### src/rtl/mem_arbiter.sv
// Two-master arbiter sharing one memory port; ownership held from issue to completion.
// Optional round-robin contention policy via `MEM_ARB_RR_EN (default: fixed m0 priority).
module mem_arbiter #(
  parameter int MEM_ADDR_WIDTH = 20,
  parameter int DATA_WIDTH     = 16
) (
  input  logic                      clk,
  input  logic                      rst,
  input  logic [MEM_ADDR_WIDTH-1:0] m0_addr,
  input  logic [DATA_WIDTH-1:0]     m0_data_in,
  input  logic                      m0_r_en,
  input  logic                      m0_w_en,
  output logic                      m0_rdy,
  output logic                      m0_cplt,
  input  logic [MEM_ADDR_WIDTH-1:0] m1_addr,
  input  logic [DATA_WIDTH-1:0]     m1_data_in,
  input  logic                      m1_r_en,
  input  logic                      m1_w_en,
  output logic                      m1_rdy,
  output logic                      m1_cplt,
  output logic [DATA_WIDTH-1:0]     m_data_out,
  output logic [MEM_ADDR_WIDTH-1:0] mem_addr,
  output logic [DATA_WIDTH-1:0]     mem_data_in,
  output logic                      mem_r_en,
  output logic                      mem_w_en,
  input  logic [DATA_WIDTH-1:0]     mem_data_out,
  input  logic                      mem_rdy,
  input  logic                      mem_cplt
);

  typedef enum logic [1:0] {
    IDLE  = 2'd0,
    ISSUE = 2'd1,
    WAIT  = 2'd2
  } state_e;

  state_e state_q, state_d;
  logic   gnt_q, gnt_d;
`ifdef MEM_ARB_RR_EN
  logic   last_q, last_d;
`endif

  logic pend0, pend1, any_pend;
  logic arb_win;
  logic gnt_pend, gnt_r, gnt_w;
  logic in_issue, in_wait;

  assign pend0    = m0_r_en | m0_w_en;
  assign pend1    = m1_r_en | m1_w_en;
  assign any_pend = pend0 | pend1;

  assign gnt_r    = gnt_q ? m1_r_en : m0_r_en;
  assign gnt_w    = gnt_q ? m1_w_en : m0_w_en;
  assign gnt_pend = gnt_r | gnt_w;

  assign in_issue = (state_q == ISSUE);
  assign in_wait  = (state_q == WAIT);

  // Winner when both pend: the master not served last, or always m0.
  always_comb begin
`ifdef MEM_ARB_RR_EN
    arb_win = (pend0 & pend1) ? ~last_q : pend1;
`else
    arb_win = pend1 & ~pend0;
`endif
  end

  always_comb begin
    state_d = state_q;
    gnt_d   = gnt_q;
`ifdef MEM_ARB_RR_EN
    last_d  = last_q;
`endif
    unique case (state_q)
      IDLE: begin
        if (any_pend) begin
          gnt_d   = arb_win;
          state_d = ISSUE;
        end
      end
      ISSUE: begin
        if (!gnt_pend) begin
          state_d = IDLE;
        end else if (mem_rdy) begin
          state_d = WAIT;
`ifdef MEM_ARB_RR_EN
          last_d  = gnt_q;
`endif
        end
      end
      WAIT: begin
        if (mem_cplt) begin
          if (any_pend) begin
            gnt_d   = arb_win;
            state_d = ISSUE;
          end else begin
            state_d = IDLE;
          end
        end
      end
      default: state_d = IDLE;
    endcase
  end

  always_ff @(posedge clk or negedge rst) begin
    if (!rst) begin
      state_q <= IDLE;
      gnt_q   <= 1'b0;
`ifdef MEM_ARB_RR_EN
      last_q  <= 1'b1;
`endif
    end else begin
      state_q <= state_d;
      gnt_q   <= gnt_d;
`ifdef MEM_ARB_RR_EN
      last_q  <= last_d;
`endif
    end
  end

  // Write takes precedence if a master raises both enables.
  assign mem_w_en = in_issue & gnt_w;
  assign mem_r_en = in_issue & gnt_r & ~gnt_w;

  assign mem_addr    = in_issue ? (gnt_q ? m1_addr : m0_addr) : '0;
  assign mem_data_in = in_issue ? (gnt_q ? m1_data_in : m0_data_in) : '0;

  assign m0_rdy  = in_issue & ~gnt_q & pend0 & mem_rdy;
  assign m1_rdy  = in_issue &  gnt_q & pend1 & mem_rdy;
  assign m0_cplt = in_wait  & ~gnt_q & mem_cplt;
  assign m1_cplt = in_wait  &  gnt_q & mem_cplt;

  assign m_data_out = mem_data_out;

endmodule

### config.mk
export PLATFORM = asap7
export DESIGN_NAME = mem_arbiter
export DESIGN_NICKNAME = d
export VERILOG_FILES = /design/src/rtl/mem_arbiter.sv
export SDC_FILE = /design/constraint.sdc
export NUM_CORES = 1
export LEC_CHECK = 0
export BUFFER_PORTS_ARGS = -buffer_cell BUFx2_ASAP7_75t_R
export CORE_MARGIN = 1.5
export CORE_UTILIZATION = 32
export CORNER = BC
export DETAILED_ROUTE_END_ITERATION = 12
export PLACE_DENSITY = 0.88
export RECOVER_POWER = 100
export SYNTH_ARGS = -nofsm -noshare
export SYNTH_HDL_FRONTEND = slang
export SYNTH_SLANG_ARGS = --single-unit
### constraint.sdc
# times in ps, capacitances in fF
create_clock -name clk -period 412 [get_ports clk]
set_input_delay 41.2 -clock clk [delete_from_list [all_inputs] [get_ports clk]]
set_output_delay 41.2 -clock clk [all_outputs]
set_load 2 [all_outputs]
==> flow_metrics.py, run 1 <==
metrics = {
    "run_status": {
        "status": "complete, no violations",
    },
    "power_and_ir_drop": {
        "power.density_nw_per_um2": 16100,
        "p_leak_nw": 10.4,
        "ir_worst_vdd_mv": 5.96,
    },
    "grt": {
        "gr-total-overflow": 0,
        "grt_max_degree": 38,
        "grt_pass1_vias": 1559,
        "grt_pass1_wl_um": 759,
        "track_usage_pct": 7.52,
    },
    "yosys": {
        "avgSynthCellArea_um2": 0.110,
        "netlist_area_um2": 11.3,
        "synth_seq_cells": 3,
        "ys_types": 22,
        "synth_top_area_share_pct": 42.0,
        "synth-seq-area-share_pct": 10.1,
        "dominantRegCellSynth": "DFFASRHQNx1",
        "yosysTopAreaCell": "AO22x1",
        "synth.area.top_cells": "AO22x1 42%, BUFx2 12%, DFFASRHQNx1 10%, AND3x1 5.4%, AND3x4 3.6%",
        "yosys_warnings": 1,
        "synthMostInstantiatedCell": "AO22x1",
        "synthTopCellsByCount": "36 x AO22x1, 18 x BUFx2, 7 x AND3x1, 6 x INVx1",
        "synthArstFlopShare_pct": 100,
        "syn_inst": 102,
    },
    "floorplan": {
        "dieArea_um2": 79.7,
        "die_width_um": 8.93,
        "core_um2": 33.4,
        "ioPinCount": 154,
        "rows": 21,
        "die_h_um": 8.93,
        "start_util_pct": 33.7,
    },
    "cts": {
        "clock-sinks": 3,
        "post-cts-setup-buffers": 0,
        "path_clk_slew_ps": 7,
        "root_buffer": "BUFx2",
        "htree_levels": 1,
        "cts_tree": "done",
        "cts_buffer_depth": 2,
        "cts_repair_resize_count": 0,
        "cts_buffers": 3,
        "cts_hold_buf": 0,
        "clock_latency_ps": 25,
    },
    "worst_setup_path": {
        "regToRegSetupSlack_ps": 261,
        "cp.arrival_ps": 231,
        "required_ps": 371,
        "critPathKind": "reg -> out",
        "critical_path.max_fanout": 37,
        "worst_setup_path_start_kind": "flip-flop",
        "crit_path_end_kind": "output pin",
    },
    "timing": {
        "rsz0062_at_grt": "no",
        "finalCriticalPeriod_ps": 273,
        "finalSetupViolations": 0,
        "hold_viol_final": 0,
        "drv_slew": 0,
        "clock-skew-final_ps": 0.932,
        "setup-tns-final_ps": 0,
        "period_share_pct": 66.2,
        "slew_headroom_pct": 57.2,
        "worstMarginPinSlew_ps": 137,
        "fmax_mhz": 3670,
        "fin_hold_ws_ps": 9.25,
    },
    "finish": {
        "area.sequential_um2": 1.14,
        "drive_above_1_share_pct": 67.1,
        "multi_input_area_um2": 7.74,
        "final_cell_area_um2": 19.8,
        "antenna_cells": 0,
        "nets": 304,
        "area_growth_pct": 75.8,
        "num-fill-cells": 184,
    },
    "detailed_routing": {
        "wl_um": 519,
        "drt-wirelength-per-cell_um": 2.08,
        "via_per_inst": 6.21,
        "drt_first_pass_iters": 3,
        "drtIter0Drc": 7,
        "route.detailed.drc": 0,
        "ant_nets": 0,
        "dr_total_vias": 1547,
    },
    "placement": {
        "hpwlAfterDp_um": 474,
        "place_area_um2": 19.7,
        "gp_congestion": 0.524,
        "port_buffers": 121,
    },
    "job": {
        "maxCapViolCount": 0,
    },
    "min_path": {
        "hold_path.class": "in -> async",
    },
}
[logic make-up (layout without fill, tap and decap cells)]
kind of cell / Yosys count / after routing / synth area share, %
AND/OR/NAND/NOR: 26 / 26 / 23.4
flip-flops: 3 / 3 / 10.1
other: 1 / 3 / 0.389
buffers and inverters: 30 / 133 / 18.7
AO/OA/AOI/OAI: 42 / 42 / 47.4
[metal layers]
layer	wire length (um)	share of wire (%)	global-route usage [%]
M5	87	17	6.20
M3	205	39	13.8
M7	0	0	0
M2	133	26	10.1
M4	93	18	7.80
M6	0	0	0.0789
[path summary, 6_finish.rpt]
check | start | end | cells past startpoint
max | gnt_q$_DFFE_PN0P_ | mem_addr[0] | 4
min | rst | state_q[1]$_DFFE_PN0P_ | 1
max reg2reg | state_q[1]$_DFFE_PN0P_ | gnt_q$_DFFE_PN0P_ | 4
min reg2reg | gnt_q$_DFFE_PN0P_ | gnt_q$_DFFE_PN0P_ | 1
max in group asynchronous | rst | gnt_q$_DFFE_PN0P_ | 1
min in group clk | mem_rdy | state_q[1]$_DFFE_PN0P_ | 3
[cells in the final DEF, fill, tap and decap left out]
master / instances
AND2x2: 4
INVx1: 6
AO22x1: 36
OA21x2: 3
AND4x1: 2
OAI21x1: 1
NOR2x1: 1
BUFx2: 125
AND3x1: 9
DFFASRHQNx1: 3
TIEHIx1: 3
AO21x2: 1
OR4x1: 1
OR3x1: 3
OR2x2: 3
OR5x1: 1
AND4x2: 1
AND5x1: 1
INVx4: 2
AO21x1: 1
[sequential cells by signal, indices dropped and copies added (netlist names)]
name / cells
state_q: 2
gnt_q: 1
[power breakdown]
| group | switching, mW | internal, mW | leakage (nW) | total [mW] |
|---|---|---|---|---|
| sequential | 0.0129 | 0.0180 | 0.335 | 0.0309 |
| combinational | 0.130 | 0.139 | 9.88 | 0.269 |
| clock | 0.00589 | 0.0127 | 0.174 | 0.0185 |
[area by class of cell]
type / instances / share of cell area, %
Sequential cell: 3 / 5.75
Tap cell: 42 / 6.19
Inverter: 8 / 2.21
Tie cell: 3 / 0.663
Clock buffer: 4 / 1.47
Multi-Input combinational cell: 68 / 39.1
Timing Repair Buffer: 121 / 44.6
[worst max-delay path: stages (launching register included)]
cell and delay, ps:
DFFASRHQNx1 62, INVx4 13, AND3x1 69, AO22x1 36, BUFx2 16
[per-stage QoR]
stage | total power [mW] | std cells | setup slack, ps | utilization, %
floorplan | 0.210 | 104 | 234 | -
global placement | 0.303 | 245 | 217 | 59.1
detailed placement | 0.304 | 245 | 216 | 59.1
CTS | 0.323 | 249 | 188 | 60.0
global route | 0.333 | 249 | 132 | 59.3
finish | 0.318 | 249 | 139 | 59.3
(Power assumes the default switching activity.)
==> run 2: changes to the inputs <==
--- a/config.mk
+++ b/config.mk
@@ -7,10 +7,10 @@
 export LEC_CHECK = 0
 export BUFFER_PORTS_ARGS = -buffer_cell BUFx2_ASAP7_75t_R
 export CORE_MARGIN = 1.5
-export CORE_UTILIZATION = 32
+export CORE_UTILIZATION = 27
 export CORNER = BC
 export DETAILED_ROUTE_END_ITERATION = 12
-export PLACE_DENSITY = 0.88
+export PLACE_DENSITY = 0.79
 export RECOVER_POWER = 100
 export SYNTH_ARGS = -nofsm -noshare
 export SYNTH_HDL_FRONTEND = slang
==> constraint.sdc (replaced) <==
# times in ps, capacitances in fF
create_clock -name clk -period 230 [get_ports clk]
set_input_delay 23 -clock clk [delete_from_list [all_inputs] [get_ports clk]]
set_output_delay 23 -clock clk [all_outputs]
set_load 2 [all_outputs]
==> run 2 against run 1 <==
  * Utilization shrank 8.6 points
  * Clock-buffer cell count stayed put
  * Worst setup slack got worse by 120 ps
  * Sequential power increased by 85%
  * Sequential share of layout area is 0.12 points lower
  * Critical path type unchanged
  * Clock power rose by 76%
  * Total power grew 80%
  * Hold slack got worse by 6.9 ps
  * Die area up 12%
  * Cell area is 2.1% higher
  * Combinational power is 80% higher
  * First-iteration DRC count rose to 3.7 times the previous value
==> flow_metrics.py, run 2 (synthesis gave the netlist of run 1 again) <==
metrics = {
    "timing": {
        "worstMarginPinSlew_ps": 62.0,
        "rsz0062_at_grt": "no",
        "layout_setup_ws_ps": 20.5,
        "fmax_mhz": 4770,
        "drv_slew": 0,
        "period_share_pct": 91.1,
        "finalSetupViolations": 0,
        "clock-skew-final_ps": 0.772,
        "hold_viol_final": 0,
        "setup-tns-final_ps": 0,
        "finalCriticalPeriod_ps": 209,
        "slew_headroom_pct": 80.6,
    },
    "finish": {
        "area_growth_pct": 79.5,
        "fin_cells": 254,
        "reg_top3": "state_q: 2 flops, gnt_q: 1 flops",
        "final_common_cell": "BUFx2",
        "nets": 305,
        "antenna_cells": 0,
        "final_cell_mix": "126 x BUFx2, 36 x AO22x1, 7 x AND3x1",
        "top_register": "state_q",
        "drive_above_1_share_pct": 68.3,
        "multi_input_area_um2": 7.98,
        "largest_register_ffs": 2,
        "num-fill-cells": 220,
        "area.sequential_um2": 1.14,
    },
    "detailed_routing": {
        "drtIter0Drc": 26,
        "route.detailed.drc": 0,
        "m4_length_um": 83,
        "drt_first_pass_iters": 3,
        "drt-wirelength-per-cell_um": 1.91,
        "ant_nets": 0,
        "via_per_inst": 5.90,
        "wl_um": 486,
        "route.m3.wl_um": 185,
        "dr_total_vias": 1499,
        "m2_length_um": 144,
    },
    "worst_setup_path": {
        "r2r_cells": 4,
        "critical_path.max_fanout": 37,
        "critPathCapture": "mem_data_in[6]",
        "regToRegSetupSlack_ps": 78,
        "cp.arrival_ps": 186,
        "r2r_start": "state_q[1]$_DFFE_PN0P_",
        "crit_path_cell_trace": "INVx4 -> AND3x4 -> AO22x1 -> BUFx2",
        "cp_slowest_stage_delay_ps": 63,
        "path_delay_family": "flip-flops",
        "critPathKind": "reg -> out",
        "critPathSlowestCell": "DFFASRHQNx1",
        "crit_path_end_kind": "output pin",
        "required_ps": 207,
        "critPathLaunch": "gnt_q$_DFFE_PN0P_",
        "regToRegEndpoint": "gnt_q$_DFFE_PN0P_",
        "cp_num_cells": 4,
        "cp_num_buf_inv": 2,
        "worst_setup_path_start_kind": "flip-flop",
    },
    "power_and_ir_drop": {
        "ir_worst_vdd_mv": 5.48,
        "p_leak_nw": 10.7,
        "switchingPower_mw": 0.268,
        "pwr-share-seq_pct": 10.0,
        "intPower_mw": 0.305,
        "switching_share_pct": 46.7,
        "power.density_nw_per_um2": 28300,
        "p_clk_share_pct": 5.7,
        "pwr-share-comb_pct": 84.3,
    },
    "cts": {
        "root_buffer": "BUFx2",
        "htree_levels": 1,
        "cts_buffers": 3,
        "clock-sinks": 3,
        "cts_buffer_depth": 2,
        "clock_latency_ps": 25,
        "cts_repair_resize_count": 0,
        "cts_tree": "done",
        "path_clk_slew_ps": 7,
    },
    "placement": {
        "gp_congestion": 0.527,
        "port_buffers": 121,
        "dp.cells": 249,
        "pre_cts_slack_ps": 49.7,
        "hpwlAfterDp_um": 439,
    },
    "grt": {
        "track_usage_pct": 6.17,
        "grt_max_degree": 38,
        "grt_pass1_wl_um": 707,
        "grt_pass1_vias": 1507,
        "gr-total-overflow": 0,
    },
    "floorplan": {
        "core_um2": 39.9,
        "die_h_um": 9.46,
        "ioPinCount": 154,
        "start_util_pct": 28.2,
        "die_width_um": 9.46,
        "rows": 23,
        "dieArea_um2": 89.4,
    },
    "job": {
        "maxCapViolCount": 0,
    },
    "min_path": {
        "hold_path.class": "in -> async",
    },
    "run_status": {
        "status": "complete, no violations",
    },
}
==> run 2: cell types whose count changed in the layout (fill, tap and decap cells not counted), sizes merged <==
cell	before	now
BUF	125	126
==> run 2: metrics by stage <==
stage / total power [mW] / area, um^2 / utilization (%) / hold WS (ps)
finish: 0.573 / 20.2 / 50.6 / 2.34
global route: 0.600 / 20.2 / 50.6 / 2.07
CTS: 0.579 / 20.2 / 50.6 / 2.41
detailed placement: 0.546 / 19.8 / 49.7 / 17.5
global placement: 0.545 / 19.8 / 49.7 / 17.5
floorplan: 0.377 / 11.3 / - / 6.10
==> run 2: worst min path at each step <==
stage,from,to,cells after the start
6_report,rst,state_q[1]$_DFFE_PN0P_,2
5_1_grt,rst,state_q[1]$_DFFE_PN0P_,2
4_1_cts,rst,state_q[1]$_DFFE_PN0P_,2
3_5_place_dp,rst,state_q[0]$_DFFE_PN0P_,1
3_3_place_gp,rst,state_q[0]$_DFFE_PN0P_,1
2_1_floorplan,rst,gnt_q$_DFFE_PN0P_,0
==> run 2: metal layers <==
metal,global-route usage (%),part of all wire (%)
M2,10.0,30
M3,10.9,38
M4,5.01,17
M5,4.90,15
M6,0.143,0.21
M7,0,0
==> run 2: power by group through the flow <==
stage	registers (mW)	logic [mW]	clock network, mW
after CTS	0.0569	0.489	0.0328
final	0.0573	0.483	0.0325
after global routing	0.0587	0.507	0.0343
after floorplan	0.0544	0.322	0
after global placement	0.0568	0.488	0
after detailed placement	0.0572	0.488	0
==> run 2: area by class of cell <==
| class | count | share of cell area, % |
|---|---|---|
| timing repair buffer | 122 | 44.0 |
| tie | 3 | 0.649 |
| clock buffer | 4 | 1.44 |
| multi-input combinational | 68 | 39.5 |
| sequential | 3 | 5.63 |
| tap | 46 | 6.64 |
| inverter | 8 | 2.16 |
==> run 2: repair_timing <==
item,in CTS,in global routing
endpoints found under the hold margin,3,0
hold buffers,1,0
setup buffers,0,0
==> run 3: changes to the inputs <==
--- a/config.mk
+++ b/config.mk
@@ -6,11 +6,13 @@
 export NUM_CORES = 1
 export LEC_CHECK = 0
 export BUFFER_PORTS_ARGS = -buffer_cell BUFx2_ASAP7_75t_R
+export CELL_PAD_IN_SITES_DETAIL_PLACEMENT = 2
+export CELL_PAD_IN_SITES_GLOBAL_PLACEMENT = 2
 export CORE_MARGIN = 1.5
-export CORE_UTILIZATION = 27
+export CORE_UTILIZATION = 11
 export CORNER = BC
 export DETAILED_ROUTE_END_ITERATION = 12
-export PLACE_DENSITY = 0.79
+export PLACE_DENSITY_LB_ADDON = 0.1
 export RECOVER_POWER = 100
 export SYNTH_ARGS = -nofsm -noshare
 export SYNTH_HDL_FRONTEND = slang
==> run 3 against run 2 <==
  * Via count increased by 6.1%
  * First-iteration DRC count decreased by 31%
  * Final cell count increased by 11%
  * Utilization decreased by 30 points
  * Sequential share of layout area decreased by 0.22 points
  * Clock-buffer cell count unchanged
  * Hold slack got worse by 0.59 ps
==> flow_metrics.py, run 3 (synthesis gave the netlist of run 1 again) <==
metrics = {
    "timing": {
        "finalSetupViolations": 0,
        "setup-tns-final_ps": 0,
        "hold_viol_final": 0,
        "fmax_mhz": 4610,
        "slew_headroom_pct": 79.9,
        "rsz0062_at_grt": "no",
        "worstMarginPinSlew_ps": 64.4,
        "fin_hold_ws_ps": 1.75,
        "clock-skew-final_ps": 1.06,
        "period_share_pct": 94.3,
        "drv_slew": 0,
        "finalCriticalPeriod_ps": 217,
    },
    "finish": {
        "num-fill-cells": 573,
        "antenna_cells": 0,
        "multi_input_area_um2": 7.98,
        "largest_register_ffs": 2,
        "final_cell_area_um2": 21.0,
        "final_core_util_pct": 20.8,
        "reg_top3": "state_q: 2 flops, gnt_q: 1 flops",
        "top_register": "state_q",
        "nets": 305,
        "area_growth_pct": 86.8,
        "final_cell_mix": "126 x BUFx2, 36 x AO22x1, 7 x AND3x1",
        "final_common_cell": "BUFx2",
        "area.sequential_um2": 1.14,
        "drive_above_1_share_pct": 68.3,
    },
    "floorplan": {
        "start_util_pct": 11.2,
        "rows": 37,
        "die_width_um": 13.1,
        "core_um2": 101,
        "ioPinCount": 154,
        "die_h_um": 13.1,
        "dieArea_um2": 172,
    },
    "worst_setup_path": {
        "cp.arrival_ps": 194,
        "r2r_cells": 4,
        "regToRegSetupSlack_ps": 78,
        "r2r_start": "state_q[1]$_DFFE_PN0P_",
        "critical_path.max_fanout": 37,
        "regToRegEndpoint": "gnt_q$_DFFE_PN0P_",
        "required_ps": 207,
        "crit_path_end_kind": "output pin",
        "critPathKind": "reg -> out",
        "worst_setup_path_start_kind": "flip-flop",
    },
    "detailed_routing": {
        "drt-wirelength-per-cell_um": 2.51,
        "via_per_inst": 5.64,
        "drt_first_pass_iters": 4,
        "ant_nets": 0,
        "route.detailed.drc": 0,
        "wl_um": 707,
        "drtIter0Drc": 18,
        "dr_total_vias": 1590,
    },
    "cts": {
        "root_buffer": "BUFx2",
        "cts_buffers": 3,
        "htree_levels": 1,
        "cts_repair_resize_count": 0,
        "post-cts-setup-buffers": 0,
        "clock-sinks": 3,
        "cts_buffer_depth": 2,
        "path_clk_slew_ps": 7,
        "clock_latency_ps": 25,
        "cts_tree": "done",
    },
    "job": {
        "maxCapViolCount": 0,
    },
    "grt": {
        "grt_pass1_wl_mm": 1.04,
        "grt_pass1_vias": 1726,
        "grt_max_degree": 38,
        "track_usage_pct": 4.86,
        "gr-total-overflow": 0,
    },
    "power_and_ir_drop": {
        "p_leak_nw": 10.7,
        "ir_worst_vdd_mv": 5.12,
        "power_mw": 0.589,
        "power.density_nw_per_um2": 28000,
    },
    "placement": {
        "hpwlAfterDp_um": 637,
        "gp_congestion": 0.564,
        "port_buffers": 121,
        "place_area_um2": 20.7,
    },
    "run_status": {
        "status": "complete, no violations",
    },
    "min_path": {
        "hold_path.class": "in -> async",
    },
}
[run 3: cell counts in the layout (fill, tap and decap cells not counted)]
No cell type changed its count.
[run 3: final cells by class]
class                   count  share of cell area [%]
clock buffers               4                    1.39
flip-flops and latches      3                    5.41
inverters                   8                    2.08
well taps                  74                    10.3
repair buffers            122                    42.3
multi-input cells          68                    37.9
tie cells                   3                   0.624
[run 3: per-stage QoR]
stage | setup slack (ps) | cells
6_report | 13.2 | 282
3_3_place_gp | 44.0 | 277
5_1_grt | 2.29 | 282
4_1_cts | 14.4 | 282
2_1_floorplan | 70.1 | 104
3_5_place_dp | 43.0 | 277
[run 3: worst max path at each step]
| stage | end | depth (start not counted) | slack [ps] | startpoint |
|---|---|---|---|---|
| 4_1_cts | mem_addr[11] | 4 | 14 | gnt_q$_DFFE_PN0P_ |
| 3_5_place_dp | mem_addr[11] | 4 | 43 | gnt_q$_DFFE_PN0P_ |
| 5_1_grt | mem_data_in[2] | 4 | 2 | gnt_q$_DFFE_PN0P_ |
| 6_report | mem_addr[16] | 4 | 13 | gnt_q$_DFFE_PN0P_ |
| 3_3_place_gp | mem_addr[7] | 4 | 44 | gnt_q$_DFFE_PN0P_ |
| 2_1_floorplan | m1_rdy | 4 | 70 | gnt_q$_DFFE_PN0P_ |
[run 3: metal layers]
metal	GRT usage [%]	share of wire (%)	routed length, um
M7	0	0	0
M6	0.0355	0	0
M5	3.03	12	84
M4	9.39	35	248
M3	6.36	29	204
M2	6.35	24	170
[run 3: worst max-delay path: stages, from the launching register on]
cell and delay, ps:
DFFASRHQNx1 64, INVx4 15, AND3x4 35, AO22x1 26, BUFx2 16
[run 3: repair_timing]
item | CTS | global route
setup endpoints to repair | 0 | 0
hold buffers | 1 | 0
hold endpoints to repair | 3 | 0
[run 3: report_power, final]
group          internal, mW  leakage, nW  switching [mW]  total, mW
Combinational         0.251         10.1           0.248      0.499
Sequential           0.0323        0.335          0.0254     0.0577
Clock                0.0227        0.174          0.0105     0.0332
